[src/rtl/uart_rx_cfg.sv]
// uart_rx_cfg: 8N1 UART receiver with a runtime-programmable bit period.
// The receiver aligns to the start-bit falling edge, checks the start bit
// at mid-bit, then samples each data bit and the stop bit one full period
// apart. The bit period is captured when the start edge is seen, so
// reprogramming mid-frame only affects the next frame.
module uart_rx_cfg #(
    parameter int DATA_BITS = 8
) (
    input  logic                 clk,
    input  logic                 rst_n,
    input  logic [31:0]          bps_para,
    input  logic                 rx,
    output logic [DATA_BITS-1:0] rx_data,
    output logic                 rx_valid,
    output logic                 frame_err,
    output logic                 busy
);

    typedef enum logic [1:0] {
        IDLE  = 2'd0,
        START = 2'd1,
        DATA  = 2'd2,
        STOP  = 2'd3
    } state_t;

    localparam int IDX_W = $clog2(DATA_BITS + 1);
    localparam logic [IDX_W-1:0] LAST_IDX = IDX_W'(DATA_BITS - 1);

    state_t               state;
    logic                 rx_meta;
    logic                 rxs;
    logic                 rx_prev;
    logic [31:0]          pl_q;
    logic [31:0]          cnt;
    logic [31:0]          half;
    logic [IDX_W-1:0]     bit_idx;
    logic [DATA_BITS-1:0] shreg;
    logic                 start_edge;

    // Half a bit period; pl_q never drops below 4, so this is at least 2.
    assign half       = pl_q >> 1;
    assign start_edge = rx_prev & ~rxs;

    // Two-flop synchroniser plus one delay stage for edge detection.
    // Reset to the idle-high line level so release never fakes a start.
    always_ff @(posedge clk or negedge rst_n) begin
        if (!rst_n) begin
            rx_meta <= 1'b1;
            rxs     <= 1'b1;
            rx_prev <= 1'b1;
        end else begin
            rx_meta <= rx;
            rxs     <= rx_meta;
            rx_prev <= rxs;
        end
    end

    // Frame state machine with registered strobes and busy flag.
    always_ff @(posedge clk or negedge rst_n) begin
        if (!rst_n) begin
            state     <= IDLE;
            pl_q      <= 32'd4;
            cnt       <= 32'd0;
            bit_idx   <= '0;
            shreg     <= '0;
            rx_data   <= '0;
            rx_valid  <= 1'b0;
            frame_err <= 1'b0;
            busy      <= 1'b0;
        end else begin
            rx_valid  <= 1'b0;
            frame_err <= 1'b0;
            case (state)
                IDLE: begin
                    // Only a real high-to-low transition starts a frame,
                    // so a line stuck low after a bad stop bit is ignored.
                    if (start_edge) begin
                        pl_q    <= (bps_para < 32'd4) ? 32'd4 : bps_para;
                        cnt     <= 32'd0;
                        bit_idx <= '0;
                        busy    <= 1'b1;
                        state   <= START;
                    end
                end
                START: begin
                    if (cnt == half - 32'd1) begin
                        cnt <= 32'd0;
                        if (!rxs) begin
                            state <= DATA;
                        end else begin
                            // Glitch shorter than half a bit: drop it silently.
                            busy  <= 1'b0;
                            state <= IDLE;
                        end
                    end else begin
                        cnt <= cnt + 32'd1;
                    end
                end
                DATA: begin
                    if (cnt == pl_q - 32'd1) begin
                        cnt     <= 32'd0;
                        // Shift in at the top so the first (LSB) bit ends at bit 0.
                        shreg   <= {rxs, shreg[DATA_BITS-1:1]};
                        bit_idx <= bit_idx + 1'b1;
                        if (bit_idx == LAST_IDX) begin
                            state <= STOP;
                        end
                    end else begin
                        cnt <= cnt + 32'd1;
                    end
                end
                STOP: begin
                    if (cnt == pl_q - 32'd1) begin
                        cnt <= 32'd0;
                        if (rxs) begin
                            rx_data  <= shreg;
                            rx_valid <= 1'b1;
                        end else begin
                            frame_err <= 1'b1;
                        end
                        // Leaving at mid-stop-bit lets a following start
                        // edge be caught with no idle gap.
                        busy  <= 1'b0;
                        state <= IDLE;
                    end else begin
                        cnt <= cnt + 32'd1;
                    end
                end
                default: begin
                    busy  <= 1'b0;
                    state <= IDLE;
                end
            endcase
        end
    end

endmodule

[config.mk]
export PLATFORM = asap7
export DESIGN_NAME = uart_rx_cfg
export DESIGN_NICKNAME = d
export VERILOG_FILES = /design/src/rtl/uart_rx_cfg.sv
export SDC_FILE = /design/constraint.sdc
export NUM_CORES = 1
export LEC_CHECK = 0
export BUFFER_PORTS_ARGS = -buffer_cell BUFx2_ASAP7_75t_R
export CAP_MARGIN = 20
export CORE_UTILIZATION = 30
export CORNER = TC
export CTS_CLUSTER_SIZE = 14
export DETAILED_ROUTE_END_ITERATION = 12
export GPL_TIMING_DRIVEN = 0
export PLACE_DENSITY = 0.48
export SLEW_MARGIN = 20
export SYNTH_ARGS = -nofsm -noshare
export SYNTH_HDL_FRONTEND = slang
export SYNTH_SLANG_ARGS = --single-unit
[constraint.sdc]
# times in ps, capacitances in fF
create_clock -name clk -period 955 [get_ports clk]
set_clock_uncertainty 20 [all_clocks]
set_input_delay 191 -clock clk [delete_from_list [all_inputs] [get_ports clk]]
set_output_delay 191 -clock clk [all_outputs]
set_load 2 [all_outputs]
==> results of run 1 <==
==> path summary, 6_finish.rpt <==
path                              end  depth (start not counted)  slack, ps     from
max                        bit_idx[0]                         10        409  pl_q[0]
min                               rxs                          1         30  rx_meta
max reg2reg                bit_idx[0]                         10        409  pl_q[0]
min reg2reg                       rxs                          1         30  rx_meta
max in group asynchronous     cnt[25]                          2        731    rst_n
min in group asynchronous  rx_data[0]                          1         96    rst_n
==> stage by stage <==
stage / power (W) / cell area, sq um / utilization / hold slack [ps] / worst slack [ps]
after global placement: 0.000375 / 124 / 0.334 / 32.0 / 421
after detailed placement: 0.000376 / 124 / 0.337 / 31.4 / 423
after CTS: 0.000445 / 126 / 0.341 / 30.3 / 419
after global routing: 0.000461 / 126 / 0.341 / 31.8 / 402
after floorplan: 0.000339 / 116 / - / 26.6 / 476
final: 0.000444 / 126 / 0.341 / 30.1 / 409
==> where the power goes <==
part	leakage (nW)	internal (W)	switching [W]
clock	2.03	0.0000242	0.0000446
sequential	14.2	0.0000969	0.0000187
combinational	79.1	0.000137	0.000123
==> registers in the layout (all words and copies together), names as in the netlist <==
register and count:
rx_data 8, rx_prev 1, bit_idx 4, cnt 32
rx_meta 1, busy 1, shreg 8, state 2
rxs 1, rx_valid 1, frame_err 1, pl_q 32
==> final cells by class <==
| type | instances | area [sq um] | area share |
|---|---|---|---|
| multi-input combinational | 598 | 69.5 | 0.551 |
| sequential | 92 | 34.9 | 0.277 |
| buffer | 58 | 5.42 | 0.0430 |
| timing repair buffer | 47 | 4.18 | 0.0332 |
| tap | 142 | 4.14 | 0.0328 |
| tie | 92 | 4.02 | 0.0319 |
| inverter | 52 | 2.27 | 0.0180 |
| clock buffer | 10 | 1.09 | 0.00867 |
| clock inverter | 6 | 0.583 | 0.00462 |
==> cells in the mapped netlist (5+ instances only) <==
| cell | count | area share |
|---|---|---|
| OR3x1 | 26 | 0.020 |
| NAND3x1 | 10 | 0.014 |
| OR2x2 | 12 | 0.0094 |
| AND5x1 | 10 | 0.010 |
| OR4x1 | 33 | 0.030 |
| OAI21x1 | 10 | 0.010 |
| AND4x1 | 58 | 0.053 |
| DFFASRHQNx1 | 92 | 0.31 |
| AND2x2 | 32 | 0.025 |
| XNOR2x2 | 71 | 0.10 |
| BUFx6f | 11 | 0.014 |
| OA21x2 | 34 | 0.031 |
| OR5x1 | 11 | 0.011 |
| INVx1 | 52 | 0.020 |
| OA211x2 | 26 | 0.027 |
| XOR2x2 | 53 | 0.076 |
| NOR2x1 | 37 | 0.029 |
| AOI21x1 | 12 | 0.012 |
| AO21x1 | 52 | 0.041 |
| NAND2x1 | 40 | 0.031 |
| AND3x1 | 35 | 0.027 |
| BUFx3 | 18 | 0.014 |
| BUFx2 | 26 | 0.017 |
| AOI211x1 | 5 | 0.0078 |
==> cell families (layout without fill, tap and decap cells) <==
logic type      Yosys count  in the layout
compound gates          157            157
simple gates            317            317
xor+xnor                124            124
flops                    92             92
buf+inv                 110            173
other cells               1             92
==> per-layer routing <==
layer | GRT usage | part of all wire
M5 | 0.0180 | 0.019
M3 | 0.159 | 0.50
M4 | 0.0186 | 0.063
M2 | 0.186 | 0.42
M7 | 0 | 0
M6 | 0 | 0
==> worst max-delay path, delay by kind of cell (launching register included) <==
kind          cells  cell delay (ps)
flops             1               94
simple gates      7              315
xor+xnor          1               30
buf+inv           2               60
==> out/metrics.yaml, run 1 <==
status: "completed"
globalplace.congestion: 0.590
clock_sinks: 92
place_hpwl_mm: 2.31
instances_no_fill: 1097
slew_headroom: 0.646
cts_setup_buffers: 0
cts_tree: "done"
dr_wl_m4_um: 184
wl_per_cell_um: 2.67
clock_latency_ps: 73
synth-compound-area-share: 0.158
nFillCells: 1803
worstMarginPinSlew_ps: 113
cp_data_arrival_time_ps: 580
antenna_left: 0
coreArea_sq_um: 370
die-area_sq_um: 455
nets: 985
synthAdderAreaFrac: 0
die-height_um: 21.3
slowest_delay_ps: 94
ys_types: 42
grt_use_total: 0.0785
synth_area_sq_um: 112
synth_ff_type: "DFFASRHQNx1"
async_reset_ff_frac: 1.00
drv_slew: 0
dp_cells: 1081
power.leakage_nw: 95.3
fin_tns_setup_ps: 0
area_delta_synth_final_pct: 12.5
htree_levels: 3
pwr_density_cell_nw_per_um2: 3520
start_util: 0.303
antenna_cells: 0
ctsHoldBuffers: 0
period_share: 0.572
drc: 0
final-setup-viol-count: 0
synth_comb_area_leader: "simple AND/OR/NAND/NOR gates"
cp_slowest_cell: "DFFASRHQNx1"
grt_start_max_net_pins: 43
hold_path_class: "reg -> reg"
mostFrequentLayoutCells: "DFFASRHQNx1 (92), TIEHIx1 (92), XNOR2x2 (71)"
wl_m2_mm: 1.22
drv_cap: 0
synth-simple-area-share: 0.284
grt_pass1_wl_mm: 4.33
boundaryPins: 46
clkTransAtPathRegs_ps: 30
viasPerCell: 7.53
final-hold-violation-count: 0
synth-seq-area-share: 0.311
num_rows: 71
drive_gt1_frac: 0.385
wl_m3_mm: 1.47
via_count: 8265
netlist_instances: 801
dr.pass1.iters: 4
ys_ff_latch: 92
drt_iter0_drc: 183
cts_resized: 0
drt-total-wl_mm: 2.93
end_kind: "register"
synth-xor-area-share: 0.177
cts_root_buffer: "BUFx4"
grt-ovfl-total: 0
crit_type: "reg -> reg"
io_buffers: 45
period_minus_slack_ps: 546
grt_pass1_vias: 7228
die_w_um: 21.3
cp_max_fo: 10
ir_worst_vdd_mv: 0.925
cts_buffers: 9
cts_buffer_depth: 2
yosys_warnings: 1
crit_path_start_kind: "register"
rsz0062_at_grt: "no"
crit_top_cell: "AND4x1"
crit_chain: "AND4x1, BUFx3, AND4x1, AND3x1, XOR2x2, OR5x1, OR5x2, BUFx6f, OR4x1, NAND2x1"
synth_area_per_cell_sq_um: 0.140
worstPathRequired_ps: 989
fmax_mhz: 1830
Note: power is estimated with default switching activity, not from simulation.
==> inputs of run 2 (changes only) <==
Settings changed: PLACE_DENSITY 0.48 to 0.5.
Clock period 955 ps to 450 ps, I/O delays scaled along.
==> out/metrics.yaml, run 2 (synthesis results as in run 1) <==
boundaryPins: 46  # unchanged
drv_cap: 0  # unchanged
antenna_left: 0  # unchanged
violations: "negative setup slack"
pwr_density_cell_nw_per_um2: 7440  # +110%
dr.pass1.iters: 3  # -1
num_rows: 71  # unchanged
rr_worst_depth: 11  # +1
htree_levels: 3  # unchanged
cp_max_fo: 10  # unchanged
globalplace.congestion: 0.584  # -1.1%
sw_frac_of_total: 0.412  # -0.00640
dp_slack_ps: -72.5  # -496 ps
status: "complete, but fails checks"
end_kind: "register"
drt-total-wl_mm: 3.00  # +2.4%
mostFrequentLayoutCells: "DFFASRHQNx1 (92), TIEHIx1 (92), XNOR2x2 (71)"
final-setup-viol-count: 54  # +54
dr_wl_m4_um: 201  # +9.2%
cts_root_buffer: "BUFx4"
cp_data_arrival_time_ps: 537  # -42 ps
grt_pass1_wl_mm: 4.41  # +1.7%
die_w_um: 21.3  # unchanged
comb_power_share: 0.617  # +0.032
cts_buffers: 9  # unchanged
crit_type: "reg -> reg"
grt_start_max_net_pins: 40  # -7.0%
drive_gt1_frac: 0.447  # +0.0613
power.leakage_nw: 113  # +18%
p_total_w: 0.00101  # +130%
grt-ovfl-total: 0  # unchanged
reg_top3: "cnt (32), pl_q (32)"
fmax_mhz: 2030  # +11%
p_int_w: 0.000592  # +130%
clock_latency_ps: 72  # about the same
cts_buffer_depth: 2  # unchanged
drc: 0  # unchanged
area_delta_synth_final_pct: 20.8
crit_buf_inv: 3  # +1
hold_depth: 2  # +1
slew_headroom: 0.721  # +0.0750
cp_slowest_cell: "DFFASRHQNx1"
period_minus_slack_ps: 493  # -52.7 ps
place_hpwl_mm: 2.26  # -2.1%
antenna_cells: 0  # unchanged
cpLargestDelayFamily: "simple AND/OR/NAND/NOR gates"
crit_chain: "BUFx3, AND4x1, BUFx6f, AND4x2, AND3x4, XOR2x2, OR5x1, OR5x2, AND2x4, BUFx12f, OA211x2"
grt_use_total: 0.0783  # -0.000225
wl_per_cell_um: 2.58  # -3.4%
cts_tree: "done"
worstMarginPinSlew_ps: 89.3  # -24.0 ps
path_depth: 11  # +1
start_util: 0.303  # unchanged
clock_sinks: 92  # unchanged
drv_slew: 0  # unchanged
nFillCells: 1820  # +0.94%
clkTransAtPathRegs_ps: 35  # +5 ps
pwr-share-clk: 0.146  # -0.009
nets: 1051  # +6.7%
wl_m2_mm: 1.29  # +5.8%
final-hold-violation-count: 0  # unchanged
grt_pass1_vias: 7502  # +3.8%
worstPathRequired_ps: 494  # -494 ps
wl_m3_mm: 1.46  # -0.82%
p_sw_w: 0.000416  # +120%
crit_path_start_kind: "register"
hold_path_class: "in -> reg"
drt_iter0_drc: 186  # +1.6%
period_share: 1.10  # +0.524
io_buffers: 45  # unchanged
coreArea_sq_um: 370  # unchanged
fin_ws_ps: -43.2  # -452 ps
ir_worst_vdd_mv: 2.30  # +150%
die-area_sq_um: 455  # unchanged
viasPerCell: 7.36  # -2.4%
slowest_delay_ps: 71  # -23 ps
via_count: 8556  # +3.5%
pwr-share-seq: 0.238  # -0.022
die-height_um: 21.3  # unchanged
rsz0062_at_grt: "yes"
==> run 2: cell types whose count changed in the layout (fill, tap and decap cells not counted), sizes merged <==
cell     delta
AOI22       +1
BUF        +64
CKINVDC     +1
==> run 2: metrics by stage <==
| step | util | hold slack, ps | cell area, sq um | std cells | TNS [ps] |
|---|---|---|---|---|---|
| 2_1_floorplan | - | 26.6 | 116 | 892 | -501 |
| 3_3_place_gp | 0.335 | 30.9 | 124 | 1079 | -3182 |
| 3_5_place_dp | 0.337 | 30.3 | 125 | 1081 | -3116 |
| 4_1_cts | 0.356 | 9.47 | 131 | 1138 | -1355 |
| 5_1_grt | 0.366 | 6.74 | 135 | 1163 | -1963 |
| 6_report | 0.366 | 12.7 | 135 | 1163 | -1641 |
==> run 2: layout make-up <==
| type | instances | area (sq um) | area share |
|---|---|---|---|
| tap | 142 | 4.14 | 0.0306 |
| inverter | 52 | 2.27 | 0.0168 |
| clock inverter | 7 | 0.948 | 0.00700 |
| buffer | 57 | 6.98 | 0.0516 |
| clock buffer | 9 | 0.919 | 0.00678 |
| multi-input combinational | 599 | 70.9 | 0.523 |
| timing repair buffer | 113 | 10.4 | 0.0767 |
| tie | 92 | 4.02 | 0.0297 |
| sequential | 92 | 34.9 | 0.258 |
==> run 2: worst paths after layout <==
check                           end    startpoint  slack, ps
setup / recovery            cnt[27]       pl_q[1]        -43
hold / removal             pl_q[10]  bps_para[10]         13
setup reg to reg            cnt[27]       pl_q[1]        -43
hold reg to reg                 rxs       rx_meta         29
max in group asynchronous       rxs         rst_n        306
min in group asynchronous  shreg[0]         rst_n         15
==> run 2: per-layer routing <==
layer | share of wire | vias to the layer above | global-route usage
M7 | 0 | - | 0
M6 | 0 | 0 | 0
M5 | 0.017 | 0 | 0.0150
M4 | 0.067 | 39 | 0.0158
M3 | 0.49 | 391 | 0.155
M2 | 0.43 | 4941 | 0.195
M1 | - | 3185 | -
==> run 2: timing repair <==
item                                   in CTS  in global routing
cloned                                      0                  6
endpoints found under the hold margin      13                  0
setup endpoints to repair                  56                 56
gates resized for setup                    38                 43
hold buffers                                2                  0
pin swaps                                  10                 14
setup buffers                              39                 20
==> run 2: power by group through the flow <==
stage / sequential (W) / clock [W] / combinational [W]
floorplan: 0.000243 / 0 / 0.000477
global placement: 0.000252 / 0 / 0.000546
detailed placement: 0.000252 / 0 / 0.000547
CTS: 0.000240 / 0.000150 / 0.000595
global route: 0.000243 / 0.000157 / 0.000645
finish: 0.000240 / 0.000147 / 0.000622
==> run 2: worst reg2reg max path, stage delays in order (launching register included) <==
cell and delay (ps):
DFFASRHQNx1 71, BUFx3 26, AND4x1 33, BUFx6f 21
AND4x2 47, AND3x4 33, XOR2x2 27, OR5x1 47
OR5x2 68, AND2x4 33, BUFx12f 24, OA211x2 37
